### src/rtl/ahb_apb_pkg.sv
// Shared constants for the AHB-to-APB bridge: AHB transfer/response codes,
// default peripheral map and the AHB-side error-response state encoding.
package ahb_apb_pkg;

  localparam logic [1:0] HTRANS_IDLE   = 2'b00;
  localparam logic [1:0] HTRANS_BUSY   = 2'b01;
  localparam logic [1:0] HTRANS_NONSEQ = 2'b10;
  localparam logic [1:0] HTRANS_SEQ    = 2'b11;

  localparam logic [1:0] HRESP_OKAY  = 2'b00;
  localparam logic [1:0] HRESP_ERROR = 2'b01;

  localparam logic [31:0] DEF_SLV_BASE = 32'h8000_0000;
  localparam logic [31:0] DEF_SLV_SIZE = 32'h0400_0000;

  // Largest supported transfer is a 32-bit word.
  localparam logic [2:0] MAX_HSIZE = 3'b010;

  localparam logic [1:0] ERR_IDLE = 2'd0;
  localparam logic [1:0] ERR_1    = 2'd1;
  localparam logic [1:0] ERR_2    = 2'd2;

  function automatic logic htrans_active(input logic [1:0] htrans);
    return (htrans == HTRANS_NONSEQ) || (htrans == HTRANS_SEQ);
  endfunction

endpackage

### src/rtl/ahb_addr_decoder.sv
// Combinational peripheral decoder: peripheral n owns the window
// [SLV_BASE + n*SLV_SIZE, SLV_BASE + (n+1)*SLV_SIZE).
module ahb_addr_decoder
  import ahb_apb_pkg::*;
#(
  parameter int                ADDR_W   = 32,
  parameter int                NUM_SLV  = 3,
  parameter logic [ADDR_W-1:0] SLV_BASE = ADDR_W'(ahb_apb_pkg::DEF_SLV_BASE),
  parameter logic [ADDR_W-1:0] SLV_SIZE = ADDR_W'(ahb_apb_pkg::DEF_SLV_SIZE)
) (
  input  logic [ADDR_W-1:0]  Haddr,
  output logic [NUM_SLV-1:0] tempselx,
  output logic               in_range
);

  // Window limits can run past 2^ADDR_W, so compare in a widened domain.
  localparam int EW = ADDR_W + $clog2(NUM_SLV + 1) + 1;

  logic [EW-1:0] addr_ext;

  assign addr_ext = {{(EW - ADDR_W){1'b0}}, Haddr};

  for (genvar n = 0; n < NUM_SLV; n++) begin : g_win
    localparam logic [EW-1:0] LO = EW'(SLV_BASE) + EW'(n) * EW'(SLV_SIZE);
    localparam logic [EW-1:0] HI = LO + EW'(SLV_SIZE);
    assign tempselx[n] = (addr_ext >= LO) && (addr_ext < HI);
  end

  assign in_range = |tempselx;

endmodule

### src/rtl/ahb_slave_if.sv
// AHB front end of the AHB-to-APB bridge: qualifies transfers, pipelines
// address/data/direction for the APB FSM and issues the two-cycle ERROR reply.
module ahb_slave_if
  import ahb_apb_pkg::*;
#(
  parameter int                ADDR_W   = 32,
  parameter int                DATA_W   = 32,
  parameter logic [ADDR_W-1:0] SLV_BASE = ADDR_W'(ahb_apb_pkg::DEF_SLV_BASE),
  parameter logic [ADDR_W-1:0] SLV_SIZE = ADDR_W'(ahb_apb_pkg::DEF_SLV_SIZE),
  parameter int                NUM_SLV  = 3
) (
  input  logic               Hclk,
  input  logic               Hresetn,
  input  logic [1:0]         Htrans,
  input  logic [2:0]         Hsize,
  input  logic               Hwrite,
  input  logic               Hreadyin,
  input  logic [ADDR_W-1:0]  Haddr,
  input  logic [DATA_W-1:0]  Hwdata,
  input  logic [DATA_W-1:0]  Prdata,
  input  logic               fsm_hreadyout,
  output logic               valid,
  output logic [NUM_SLV-1:0] tempselx,
  output logic [ADDR_W-1:0]  Haddr1,
  output logic [ADDR_W-1:0]  Haddr2,
  output logic [DATA_W-1:0]  Hwdata1,
  output logic [DATA_W-1:0]  Hwdata2,
  output logic               Hwritereg,
  output logic               Hreadyout,
  output logic [1:0]         Hresp,
  output logic [DATA_W-1:0]  Hrdata
);

  logic              in_range;
  logic              active;
  logic              illegal;
  logic [1:0]        state_q, state_d;
  logic [ADDR_W-1:0] haddr1_q, haddr2_q;
  logic [DATA_W-1:0] hwdata1_q, hwdata2_q;
  logic              hwrite_q;

  ahb_addr_decoder #(
    .ADDR_W  (ADDR_W),
    .NUM_SLV (NUM_SLV),
    .SLV_BASE(SLV_BASE),
    .SLV_SIZE(SLV_SIZE)
  ) u_decoder (
    .Haddr   (Haddr),
    .tempselx(tempselx),
    .in_range(in_range)
  );

  assign active  = htrans_active(Htrans);
  assign illegal = active && (!in_range || (Hsize > MAX_HSIZE));

  // ERR_1 holds the master off, so nothing presented then may reach the APB FSM.
  assign valid = Hreadyin && active && !illegal && (state_q != ERR_1);

  always_comb begin
    // NOTE: default first so every path assigns state_d and no latch is inferred.
    state_d = state_q;
    case (state_q)
      ERR_IDLE: if (Hreadyin && illegal) state_d = ERR_1;
      ERR_1:    state_d = ERR_2;
      ERR_2:    state_d = (Hreadyin && illegal) ? ERR_1 : ERR_IDLE;
      default:  state_d = ERR_IDLE;
    endcase
  end

  always_ff @(posedge Hclk or negedge Hresetn) begin
    if (!Hresetn) begin
      state_q <= ERR_IDLE;
    end else begin
      // NOTE: non-blocking so every register samples pre-edge values.
      state_q <= state_d;
    end
  end

  // Illegal transfers are captured too; valid=0 tells the APB FSM to ignore them.
  always_ff @(posedge Hclk or negedge Hresetn) begin
    if (!Hresetn) begin
      haddr1_q  <= '0;
      haddr2_q  <= '0;
      hwdata1_q <= '0;
      hwdata2_q <= '0;
      hwrite_q  <= 1'b0;
    end else if (Hreadyin) begin
      haddr1_q  <= Haddr;
      haddr2_q  <= haddr1_q;
      hwdata1_q <= Hwdata;
      hwdata2_q <= hwdata1_q;
      hwrite_q  <= Hwrite;
    end
  end

  always_comb begin
    Hresp     = HRESP_OKAY;
    Hreadyout = fsm_hreadyout;
    case (state_q)
      ERR_1: begin
        Hresp     = HRESP_ERROR;
        Hreadyout = 1'b0;
      end
      ERR_2: begin
        Hresp     = HRESP_ERROR;
        Hreadyout = 1'b1;
      end
      default: ;
    endcase
  end

  assign Haddr1    = haddr1_q;
  assign Haddr2    = haddr2_q;
  assign Hwdata1   = hwdata1_q;
  assign Hwdata2   = hwdata2_q;
  assign Hwritereg = hwrite_q;
  assign Hrdata    = Prdata;

endmodule

### config.mk
export PLATFORM = asap7
export DESIGN_NAME = ahb_slave_if
export DESIGN_NICKNAME = d
export VERILOG_FILES = /design/src/rtl/ahb_apb_pkg.sv /design/src/rtl/ahb_addr_decoder.sv /design/src/rtl/ahb_slave_if.sv
export SDC_FILE = /design/constraint.sdc
export NUM_CORES = 1
export LEC_CHECK = 0
export ABC_AREA = 1
export BUFFER_PORTS_ARGS = -buffer_cell BUFx2_ASAP7_75t_R
export CAP_MARGIN = 20
export CORE_MARGIN = 1
export CORE_UTILIZATION = 25
export CORNER = WC
export CTS_CLUSTER_DIAMETER = 8
export CTS_CLUSTER_SIZE = 28
export DETAILED_ROUTE_END_ITERATION = 8
export PLACE_DENSITY = 0.49
export SLEW_MARGIN = 5
export SYNTH_ARGS = -nofsm -noshare
export SYNTH_HDL_FRONTEND = slang
export SYNTH_SLANG_ARGS = --single-unit
### constraint.sdc
# times in ps, capacitances in fF
create_clock -name Hclk -period 460 [get_ports Hclk]
set_input_delay 46 -clock Hclk [delete_from_list [all_inputs] [get_ports Hclk]]
set_output_delay 46 -clock Hclk [all_outputs]
set_load 0.5 [all_outputs]
Yosys cells after proc, flatten, opt, wreduce, memory -nomap -nowiden
Cells that the tools add are included.

Register bits after elaboration: 131.

Muxes and demuxes: 5. Order comparisons: 7. Equality and inequality tests: 6. Reduce and logical (&&, ||, !) cells: 15.

Operator list (count): $ge A32 B32 Y1 const B (3); $lt A32 B32 Y1 const B (3); $logic_and A1 B1 Y1 (8); $eq A2 B2 Y1 const B (3); $pmux W2 S3 (1); $gt A3 B2 Y1 const B (1); $reduce_or A3 Y1 (1); $eq A2 B1 Y1 const B (1); $logic_not A1 Y1 (2); $logic_not A2 Y1 (1); $logic_or A1 B1 Y1 (2); $mux W1 (2); $mux W2 (1); $ne A2 B1 Y1 const B (1); $ne A2 B2 Y1 const B (1); $pmux W1 S2 (1); $reduce_or A2 Y1 (1).

Logic depth before layout (Yosys ltp)
Gate-level depths: netlist of run 1.

Depth in word-level cells: 9. Depth in mapped cells: 6. Gate-level depth less buffers: 4.

Hierarchy
From an unflattened synthesis of run 1, not the netlist that was laid out.

Cell total of the unflattened synthesis: 608. Area, all modules: 86.416 µm².

Modules (own cells, without submodules): ahb_slave_if (cells each 597, instances 1, seq. area each 49.659 µm², area each 85.089 µm²); ahb_addr_decoder (cells each 11, instances 1, seq. area each 0.000 µm², area each 1.327 µm²).

Worst setup path before layout of run 1
Ideal clock, no wire load.

Path kind: flip-flop to output port. From: reg state_q[0]. To: out valid. Slack: 219.6 ps. Required time: 414.0 ps. Data arrival time: 194.4 ps. Stages on the path, launching flop included: 4. Cells stage by stage: DFFASRHQNx1 > INVx1 > AO21x1 > NOR3x1.

Longest elaborated chain between the ends: 2.

Ends and longest elaborated chain: start, declared (line ahb_slave_if.sv:37) `logic [1:0] state_q, state_d;`; start signal, assigned (line ahb_slave_if.sv:75) `state_q <= state_d;`; $ne A2 B1 Y1 (line ahb_slave_if.sv:57) `assign valid = Hreadyin && active && !illegal && (state_q != ERR_1);`; $logic_and A1 B1 Y1 (line ahb_slave_if.sv:57); end, declared (line ahb_slave_if.sv:22) `output logic valid,`.

No other way between the ends.

Worst setup path in the final report of run 1
Same ends and word-level chain as after synthesis.

==> parameters.txt, run 1 <==
Parameter                              Value

Run status
  Status    finished clean

Floorplan
  Core Box Area    339 um^2
  Die area    421 um^2
  Overall die height    20.5 um
  Width of the die    20.5 um
  Initial core utilization    25.3%
  Number of placed I/O pins    274
  Site Rows    68

Worst setup path
  Max FO, Critical Path    4
  Kind of cell with the highest combined delay on the critical path    flip-flops
  Kind of start point of the critical path    flop
  Worst R2R Path Depth    3
  Reg-to-reg endpoint    Haddr1[9]
  Required arrival time at the worst endpoint    414 ps
  Timing startpoint of the critical path    state_q[0]
  Data arrival time at the worst-slack endpoint    370 ps
  CP peak stage delay    118 ps
  Type of the worst setup path    reg2out
  CP Capture Type    output port
  Setup slack, reg-to-reg    254 ps
  Sequence of cells on the critical path    INVx1 > AO21x1 > NOR3x1 > BUFx2
  Crit-path slowest cell    DFFASRHQNx1_ASAP7_75t_R
  Worst path buffer plus inverter count    2
  Source of the worst register-to-register timing path    Haddr1[9]

Finish
  Antenna diode instance count    0
  Final core occ    37.0%
  Synthesis-to-finish area growth    46.2%
  Fraction of layout cells with a size suffix above 1    41.1%
  Layout filler cell count    1,756
  Final #Nets    1,210

Logic synthesis
  Post-synthesis instance area    85.8 um^2
  Most numerous cell types in the synthesized netlist    INVx1_ASAP7_75t_R (134), DFFASRHQNx1_ASAP7_75t_R (131), NOR2x1_ASAP7_75t_R (131)
  Register area share after synthesis    57.9%
  Portion of synthesized cell area occupied by the leading cell type    57.9%
  Synth Instances    602
  Most used flip-flop cell after synthesis    DFFASRHQNx1_ASAP7_75t_R
  Cell with the most instances after synthesis    INVx1_ASAP7_75t_R
  Library cell occupying the most area in the post-synthesis netlist    DFFASRHQNx1_ASAP7_75t_R
  Syn_area_per_cell    0.142 um^2
  Number of synthesized register bits    131
  Unique cell type count in the Yosys netlist    18
  Most area-consuming cells after synthesis    DFFASRHQNx1_ASAP7_75t_R (58%), NOR2x1_ASAP7_75t_R (13%), AO21x1_ASAP7_75t_R (12%), INVx1_ASAP7_75t_R (6.8%), BUFx2_ASAP7_75t_R (3.4%)
  Count of yosys warnings during synthesis    1
  Share of synthesized registers carrying an async set or reset    100%

Route
  Total Routed Length    1970 um
  DRC violation count after routing    0
  Detail-routed net length per standard cell    1.57 um
  Post-route ant nets    0
  Via/cell ratio    5.20
  Number of optimization iterations in the first detailed-route pass    4
  DRT iter0 DRCs    133
  Vias    6,510

STA
  Final critical delay including setup and external delays    416 ps
  Worst clock skew    7.47 ps
  Setup TNS    0 ps
  Top achievable clock speed    2400 MHz
  Final setup violation count    0
  Fin crit share    90.5%
  Final max-slew violation count    0
  Setup repair after global routing missed its margin    false
  Worst Max-Slew Pin Slew    157 ps
  Headroom to the max-slew limit    50.8%
  Hold violation count in the final report    0

CTS
  Buffer levels on the longest clock path    2
  TritonCTS buffer count    17
  Root buffer cell    BUFx4_ASAP7_75t_R
  Clock tree from TritonCTS    done
  Number of buffers inserted by hold repair at cts    191
  Setup bufs post-CTS    0
  Post-CTS clock slew at the launch and capture registers of the worst setup and hold paths    22 ps
  Clock sinks    131
  Latest clock arrival within the worst-skew pair    125 ps
  # H-tree levels    4

Min path
  Class of the most critical hold timing path    in2reg
  Worst hold path depth    6
  Sink of the worst hold path    state_q[0]
  Worst Hold Launch    Hsize[2]

Power
  Cell-internal power    465 uW
  Power Density    5270 mW/mm^2
  Net switching fraction of the power    29.4%
  Flop pwr share    39.1%
  Net switching power figure    194 uW
  Leak Pwr    1.17 uW
  Peak VDD IR    2.00 mV
  Combinational share of power    21.8%
  Clk network pwr share    39.2%

Global route
  Global-route wire length before repair    3120 um
  Pin count of the biggest net entering global routing    60
  Total global routing overflow    0
  Aggregate global-route resource usage    5.79%
  Number of global-route vias before repair    6,255

Placed design
  Half-perimeter wire length of the detailed placement result    1370 um
  Port buffer count    207
  Gpl congestion    0.541

Flow run
  Number of max-cap violations    0
[worst reg2reg max path: stages, from the launching register on]
cell,delay (ps)
DFFASRHQNx1_ASAP7_75t_R,103
NOR2x1_ASAP7_75t_R,23
AO21x1_ASAP7_75t_R,28
BUFx2_ASAP7_75t_R,26
[placed cells by master (no fill, tap or decap)]
| cell | count |
|---|---|
| BUFx5_ASAP7_75t_R | 2 |
| NAND2x1_ASAP7_75t_R | 2 |
| INVx5_ASAP7_75t_R | 5 |
| BUFx2_ASAP7_75t_R | 404 |
| AOI21x1_ASAP7_75t_R | 1 |
| NOR2x1_ASAP7_75t_R | 131 |
| TIELOx1_ASAP7_75t_R | 1 |
| BUFx6f_ASAP7_75t_R | 3 |
| OAI21x1_ASAP7_75t_R | 2 |
| BUFx10_ASAP7_75t_R | 18 |
| INVx4_ASAP7_75t_R | 3 |
| BUFx3_ASAP7_75t_R | 6 |
| DFFASRHQNx1_ASAP7_75t_R | 131 |
| INVx3_ASAP7_75t_R | 2 |
| INVx1_ASAP7_75t_R | 134 |
| AO21x1_ASAP7_75t_R | 119 |
| TIEHIx1_ASAP7_75t_R | 131 |
| BUFx8_ASAP7_75t_R | 2 |
| BUFx4_ASAP7_75t_R | 1 |
| NOR3x1_ASAP7_75t_R | 2 |
| MAJx2_ASAP7_75t_R | 1 |
| XOR2x2_ASAP7_75t_R | 1 |
| AND4x1_ASAP7_75t_R | 3 |
| AO21x2_ASAP7_75t_R | 11 |
[power by group through the flow]
stage	clock network, uW	logic [uW]	registers [uW]
5_1_grt	276	154	260
2_1_floorplan	0	73.2	260
3_5_place_dp	0	119	262
4_1_cts	268	145	258
6_report	259	144	258
3_3_place_gp	0	119	262
[layer usage]
metal  part of all wire [%]  global-route usage, %  wire, um
M5                      5.6                   2.54       110
M7                        0                      0         0
M6                        0                 0.0296         0
M3                       47                   11.4       933
M2                       39                   11.9       766
M4                      7.8                   2.49       154
[flip-flops by register name, indices dropped and copies added, names as in the netlist]
signal     flops
Haddr1        32
Haddr2        32
Hwdata1       32
Hwdata2       32
Hwritereg      1
state_q        2
[metrics by stage]
stage	cells	setup slack (ps)	area, um^2	hold slack [ps]	total power (uW)
after floorplan	732	220	91.4	17.8	333
after CTS	1246	33.7	125	0.0941	672
after global placement	1024	153	106	80.7	381
after detailed placement	1024	153	106	81.1	381
final	1252	43.8	125	7.85	661
after global routing	1252	21.0	125	0.294	690
[kinds of logic (layout without fill, tap and decap cells)]
family          after synthesis  count (layout)  synth area share (%)
other cells                   2             132                 0.102
buf+inv                     196             580                  13.5
flops                       131             131                  57.9
xor+xnor                      1               1                 0.187
simple gates                138             138                  14.3
fa+ha+maj                     1               1                 0.153
compound gates              133             133                  13.9
[cell type report]
cell class                 instances  area (um^2)  area share [%]
clock inverter                    10        0.919           0.733
tap                              136         3.97            3.16
timing repair buffer             415         30.9            24.6
sequential                       131         49.7            39.6
tie                              132         5.77            4.60
clock buffer                      21         3.92            3.13
inverter                         134         5.86            4.67
multi-input combinational        273         24.4            19.5
[worst max path at each step]
stage	end	slack, ps	cells after the start
2_1_floorplan	valid	220	3
3_3_place_gp	Hwdata1[1]	153	4
3_5_place_dp	Hwdata1[16]	153	4
4_1_cts	valid	34	4
5_1_grt	valid	21	4
6_report	valid	44	4
Note: power is estimated with default switching activity, not from simulation.
==> run 2, diff against run 1 <==
--- a/config.mk
+++ b/config.mk
@@ -9,12 +9,12 @@
 export BUFFER_PORTS_ARGS = -buffer_cell BUFx2_ASAP7_75t_R
 export CAP_MARGIN = 20
 export CORE_MARGIN = 1
-export CORE_UTILIZATION = 25
+export CORE_UTILIZATION = 30
 export CORNER = WC
 export CTS_CLUSTER_DIAMETER = 8
 export CTS_CLUSTER_SIZE = 28
 export DETAILED_ROUTE_END_ITERATION = 8
-export PLACE_DENSITY = 0.49
+export PLACE_DENSITY = 0.56
 export SLEW_MARGIN = 5
 export SYNTH_ARGS = -nofsm -noshare
 export SYNTH_HDL_FRONTEND = slang
==> parameters.txt, run 2 (synthesis gave the netlist of run 1 again) <==
Parameter                              Value

Power
  Cell-internal power    477 uW
  Power Total    665 uW
  Flop pwr share    38.8%
  Peak VDD IR    1.93 mV
  Power Density    5360 mW/mm^2
  Net switching fraction of the power    28.2%
  Combinational share of power    21.1%
  Net switching power figure    188 uW
  Clk network pwr share    40.1%
  Leak Pwr    1.15 uW

CTS
  Latest clock arrival within the worst-skew pair    124 ps
  Root buffer cell    BUFx4_ASAP7_75t_R
  Clock sinks    131
  Clock tree from TritonCTS    done
  Post-CTS clock slew at the launch and capture registers of the worst setup and hold paths    22 ps
  Buffer levels on the longest clock path    2
  Setup bufs post-CTS    0
  TritonCTS buffer count    17
  # H-tree levels    4
  Number of buffers inserted by hold repair at cts    161

Floorplan
  Overall die height    18.9 um
  Die area    357 um^2
  Core Box Area    282 um^2
  Width of the die    18.9 um
  Site Rows    62
  Number of placed I/O pins    274
  Initial core utilization    30.4%

Route
  Detail-routed net length per standard cell    1.60 um
  Post-route ant nets    0
  Total Routed Length    1960 um
  DRC violation count after routing    0
  Number of optimization iterations in the first detailed-route pass    3
  Vias    6,525
  Via/cell ratio    5.33
  DRT iter0 DRCs    169

Worst setup path
  Crit-path slowest cell    DFFASRHQNx1_ASAP7_75t_R
  CP peak stage delay    118 ps
  Data arrival time at the worst-slack endpoint    374 ps
  Kind of cell with the highest combined delay on the critical path    flip-flops
  Reg-to-reg endpoint    Hwdata1[14]
  Sequence of cells on the critical path    INVx1 > AO21x1 > NOR3x1 > BUFx2
  Setup slack, reg-to-reg    252 ps
  Worst path buffer plus inverter count    2
  Worst R2R Path Depth    3
  CP Capture Type    output port
  Required arrival time at the worst endpoint    414 ps
  Max FO, Critical Path    4
  Source of the worst register-to-register timing path    Hwdata1[14]
  Type of the worst setup path    reg2out
  Kind of start point of the critical path    flop

Finish
  Final instance area    124 um^2
  Final #Nets    1,194
  Most frequent cells in the layout    BUFx2_ASAP7_75t_R (390), INVx1_ASAP7_75t_R (134), DFFASRHQNx1_ASAP7_75t_R (131), TIEHIx1_ASAP7_75t_R (131), NOR2x1_ASAP7_75t_R (131)
  Fraction of layout cells with a size suffix above 1    40.3%
  Commonest non-fill, non-tap cell in the layout    BUFx2_ASAP7_75t_R
  Antenna diode instance count    0
  Synthesis-to-finish area growth    44.8%

STA
  Final setup violation count    0
  Final max-slew violation count    0
  Worst clock skew    8.03 ps
  Headroom to the max-slew limit    49.0%
  Worst Max-Slew Pin Slew    163 ps
  Fin crit share    91.3%
  Hold violation count in the final report    0
  Fin worst setup slack    39.8 ps
  Final critical delay including setup and external delays    420 ps
  Setup repair after global routing missed its margin    false
  Setup TNS    0 ps
  Top achievable clock speed    2380 MHz

Placed design
  Half-perimeter wire length of the detailed placement result    1330 um
  Port buffer count    207
  Gpl congestion    0.524
  Pre-CTS worst setup slack    141 ps
  Placed instance area    106 um^2

Global route
  Total global routing overflow    0
  Global-route wire length before repair    3130 um
  Aggregate global-route resource usage    6.79%
  Pin count of the biggest net entering global routing    65
  Number of global-route vias before repair    6,400

Run status
  Status    finished clean

Flow run
  Number of max-cap violations    0

Min path
  Class of the most critical hold timing path    in2async
==> run 2: changes by cell type in the layout (fill, tap and decap cells not counted), sizes merged <==
cell  before  now
BUF      436  424
INV      144  141
==> run 2: final cells by class <==
type | count | area [um^2]
clock inverter | 7 | 0.539
fill | 1450 | 158
multi-input combinational | 273 | 24.4
inverter | 134 | 5.86
tap | 124 | 3.62
timing repair buffer | 399 | 29.8
sequential | 131 | 49.7
tie | 132 | 5.77
clock buffer | 25 | 4.52
==> run 2: power groups by stage <==
stage / registers [uW] / logic [uW] / clock network, uW
floorplan: 260 / 73.2 / 0
global placement: 262 / 118 / 0
detailed placement: 262 / 118 / 0
CTS: 259 / 139 / 274
global route: 260 / 150 / 283
finish: 258 / 140 / 267
==> run 2: worst max path at each step <==
stage          startpoint         end  slack, ps  depth (start not counted)
2_1_floorplan  state_q[0]       valid        220                          3
6_report       state_q[0]       valid         40                          4
3_5_place_dp     Hreadyin  Haddr1[17]        141                          4
5_1_grt        state_q[0]       valid         24                          4
3_3_place_gp     Hreadyin  Haddr1[17]        145                          4
4_1_cts        state_q[0]       valid         35                          4
==> run 2: layer usage <==
layer	GRT usage [%]	wire, um	vias up
M5	2.76	109	28
M1	-	-	2601
M4	2.60	151	161
M2	14.9	778	3396
M6	0.262	4	0
M7	0	0	-
M3	13.0	919	339
==> run 2: worst min-delay path, delay by kind of cell <==
| kind | cells | cell delay [ps] |
|---|---|---|
| buffers and inverters | 4 | 122 |
==> run 2: metrics by stage <==
| stage | utilization [%] | hold WS, ps | instances |
|---|---|---|---|
| detailed placement | 37.5 | 81.0 | 1011 |
| global route | 44.0 | 0.0114 | 1225 |
| CTS | 43.5 | 0.112 | 1204 |
| floorplan | - | 17.8 | 732 |
| global placement | 37.5 | 80.7 | 1011 |
| finish | 44.0 | 4.28 | 1225 |
==> run 3, diff against run 2 <==
--- a/config.mk
+++ b/config.mk
@@ -5,16 +5,16 @@
 export SDC_FILE = /design/constraint.sdc
 export NUM_CORES = 1
 export LEC_CHECK = 0
-export ABC_AREA = 1
 export BUFFER_PORTS_ARGS = -buffer_cell BUFx2_ASAP7_75t_R
 export CAP_MARGIN = 20
+export CORE_ASPECT_RATIO = 0.8
 export CORE_MARGIN = 1
 export CORE_UTILIZATION = 30
 export CORNER = WC
 export CTS_CLUSTER_DIAMETER = 8
 export CTS_CLUSTER_SIZE = 28
 export DETAILED_ROUTE_END_ITERATION = 8
-export PLACE_DENSITY = 0.56
+export PLACE_DENSITY = 0.58
 export SLEW_MARGIN = 5
 export SYNTH_ARGS = -nofsm -noshare
 export SYNTH_HDL_FRONTEND = slang
==> constraint.sdc (replaced) <==
# times in ps, capacitances in fF
create_clock -name Hclk -period 380 [get_ports Hclk]
set_input_delay 38 -clock Hclk [delete_from_list [all_inputs] [get_ports Hclk]]
set_output_delay 38 -clock Hclk [all_outputs]
set_load 0.5 [all_outputs]
==> parameters.txt, run 3 <==
Parameter                              Value

Worst setup path
  Data arrival time at the worst-slack endpoint    336 ps
  Setup slack, reg-to-reg    129 ps
  Required arrival time at the worst endpoint    342 ps
  Type of the worst setup path    reg2out
  CP Capture Type    output port
  Kind of start point of the critical path    flop
  Max FO, Critical Path    4

Logic synthesis
  Register area share after synthesis    57.0%
  Syn_area_per_cell    0.145 um^2
  Number of synthesized register bits    131
  Cell with the most instances after synthesis    INVx1_ASAP7_75t_R
  Most area-consuming cells after synthesis    DFFASRHQNx1_ASAP7_75t_R (57%), OA21x2_ASAP7_75t_R (7.5%), NOR2x1_ASAP7_75t_R (6.7%), INVx1_ASAP7_75t_R (6.7%), AO21x1_ASAP7_75t_R (6.5%)
  Post-synthesis instance area    87.1 um^2
  Library cell occupying the most area in the post-synthesis netlist    DFFASRHQNx1_ASAP7_75t_R
  Most used flip-flop cell after synthesis    DFFASRHQNx1_ASAP7_75t_R
  Share of synthesized registers carrying an async set or reset    100%
  Unique cell type count in the Yosys netlist    20
  Most numerous cell types in the synthesized netlist    INVx1_ASAP7_75t_R (133), DFFASRHQNx1_ASAP7_75t_R (131), NOR2x1_ASAP7_75t_R (67)
  Portion of synthesized cell area occupied by the leading cell type    57.0%
  Synth Instances    599
  Count of yosys warnings during synthesis    1

Finish
  Finished Layout Cells    1,236
  Antenna diode instance count    0
  Layout filler cell count    1,519
  Commonest non-fill, non-tap cell in the layout    BUFx2_ASAP7_75t_R
  Most frequent cells in the layout    BUFx2_ASAP7_75t_R (406), INVx1_ASAP7_75t_R (133), DFFASRHQNx1_ASAP7_75t_R (131), TIEHIx1_ASAP7_75t_R (131), NOR2x1_ASAP7_75t_R (67)
  Final #Nets    1,219
  Fraction of layout cells with a size suffix above 1    46.6%
  Footprint of the multi-input gates    24.9 um^2
  Synthesis-to-finish area growth    45.5%
  Combined flip-flop and latch cell area    49.7 um^2
  Final instance area    127 um^2

Floorplan
  Core Box Area    287 um^2
  Overall die height    17.2 um
  Site Rows    56
  Number of placed I/O pins    274
  Die area    363 um^2
  Initial core utilization    30.3%
  Width of the die    21.1 um

CTS
  Clock tree from TritonCTS    done
  # H-tree levels    4
  Clock sinks    131
  Buffer levels on the longest clock path    2
  TritonCTS buffer count    17
  Post-CTS clock slew at the launch and capture registers of the worst setup and hold paths    21 ps
  Latest clock arrival within the worst-skew pair    122 ps
  Root buffer cell    BUFx4_ASAP7_75t_R

Route
  Via/cell ratio    5.45
  DRC violation count after routing    0
  Wire length on M4    250 um
  Detail-routed net length per standard cell    1.58 um
  Top routing layer used    M6
  Number of optimization iterations in the first detailed-route pass    2
  Post-route ant nets    0
  DRT iter0 DRCs    118
  Vias    6,731
  Detailed-routing wirelength on M2    753 um
  Routed length on M3    855 um
  Total Routed Length    1950 um

Global route
  Total global routing overflow    0
  Aggregate global-route resource usage    6.65%
  Pin count of the biggest net entering global routing    67
  Number of global-route vias before repair    6,384
  Global-route wire length before repair    3080 um

STA
  Setup TNS    0 ps
  Worst clock skew    7.90 ps
  Top achievable clock speed    2670 MHz
  Final critical delay including setup and external delays    374 ps
  Hold violation count in the final report    0
  Worst Max-Slew Pin Slew    135 ps
  Min Hold Slack    8.93 ps
  Headroom to the max-slew limit    57.7%
  Final max-slew violation count    0
  Final setup violation count    0
  Fin crit share    98.4%
  Setup repair after global routing missed its margin    true

Placed design
  DP Cell Count    1,002
  Gpl congestion    0.542
  Placed instance area    106 um^2
  Half-perimeter wire length of the detailed placement result    1350 um
  Port buffer count    207

Run status
  Status    finished clean

Power
  Power Density    6660 mW/mm^2
  Power Total    844 uW
  Peak VDD IR    2.23 mV
  Leak Pwr    1.18 uW

Flow run
  Number of max-cap violations    0

Min path
  Class of the most critical hold timing path    in2reg
-- run 3: per-stage QoR --
step | worst slack (ps) | util, %
4_1_cts | -1.15 | 44.1
5_1_grt | -15.9 | 44.1
3_3_place_gp | 79.5 | 37.0
2_1_floorplan | 167 | -
3_5_place_dp | 79.9 | 37.0
6_report | 6.15 | 44.1
-- run 3: cells by family (layout without fill, tap and decap cells) --
kind of cell / count (synthesis) / in the layout / share of synthesized area (%)
other: 2 / 132 / 0.100
flip-flops: 131 / 131 / 57.0
XOR/XNOR: 1 / 1 / 0.184
buffers and inverters: 195 / 590 / 14.3
adder cells (fa/ha/maj): 1 / 1 / 0.151
AO/OA/AOI/OAI: 130 / 130 / 14.2
AND/OR/NAND/NOR: 139 / 139 / 14.1
-- run 3: worst paths after layout --
check / cells after the start / to / start
min in group asynchronous: 5 / Haddr2[26] / Hresetn
worst max register to register: 3 / state_q[0] / state_q[0]
worst min register to register: 2 / Haddr2[28] / Haddr2[28]
worst max-delay path: 3 / valid / state_q[0]
worst min-delay path: 4 / Haddr1[26] / Haddr[26]
max in group asynchronous: 5 / Haddr1[14] / Hresetn
-- run 3: cell type report --
class / instances / share of cell area, %
Clock buffer: 25 / 3.88
Clock inverter: 5 / 0.334
Inverter: 133 / 4.59
Multi-Input combinational cell: 271 / 19.7
Sequential cell: 131 / 39.2
Tap cell: 112 / 2.58
Tie cell: 132 / 4.55
Timing Repair Buffer: 427 / 25.2
-- run 3: what timing repair did --
action	4_1_cts	5_1_grt
endpoints found under the setup margin	1	3
hold endpoints to repair	121	1
gates cloned	0	0
setup buffers	2	0
pin swaps	1	2
hold buffers	201	1
-- run 3: power breakdown --
| part | leakage [uW] | switching, uW | total [uW] | internal [uW] |
|---|---|---|---|---|
| Sequential | 0.323 | 22.3 | 323 | 300 |
| Combinational | 0.750 | 77.4 | 182 | 104 |
| Clock | 0.107 | 126 | 340 | 213 |
| Total | 1.18 | 226 | 844 | 617 |
-- run 3: worst max-delay path, cell delays in order (launching register included) --
cell and delay, ps:
DFFASRHQNx1_ASAP7_75t_R 115, NOR2x1_ASAP7_75t_R 36, NOR3x1_ASAP7_75t_R 29, BUFx3_ASAP7_75t_R 34
-- run 3: metal layers --
metal	up-vias	GRT usage [%]
M3	355	12.0
M1	2646	-
M5	16	2.24
M7	-	0
M6	0	0.122
M4	160	4.06
M2	3554	14.7
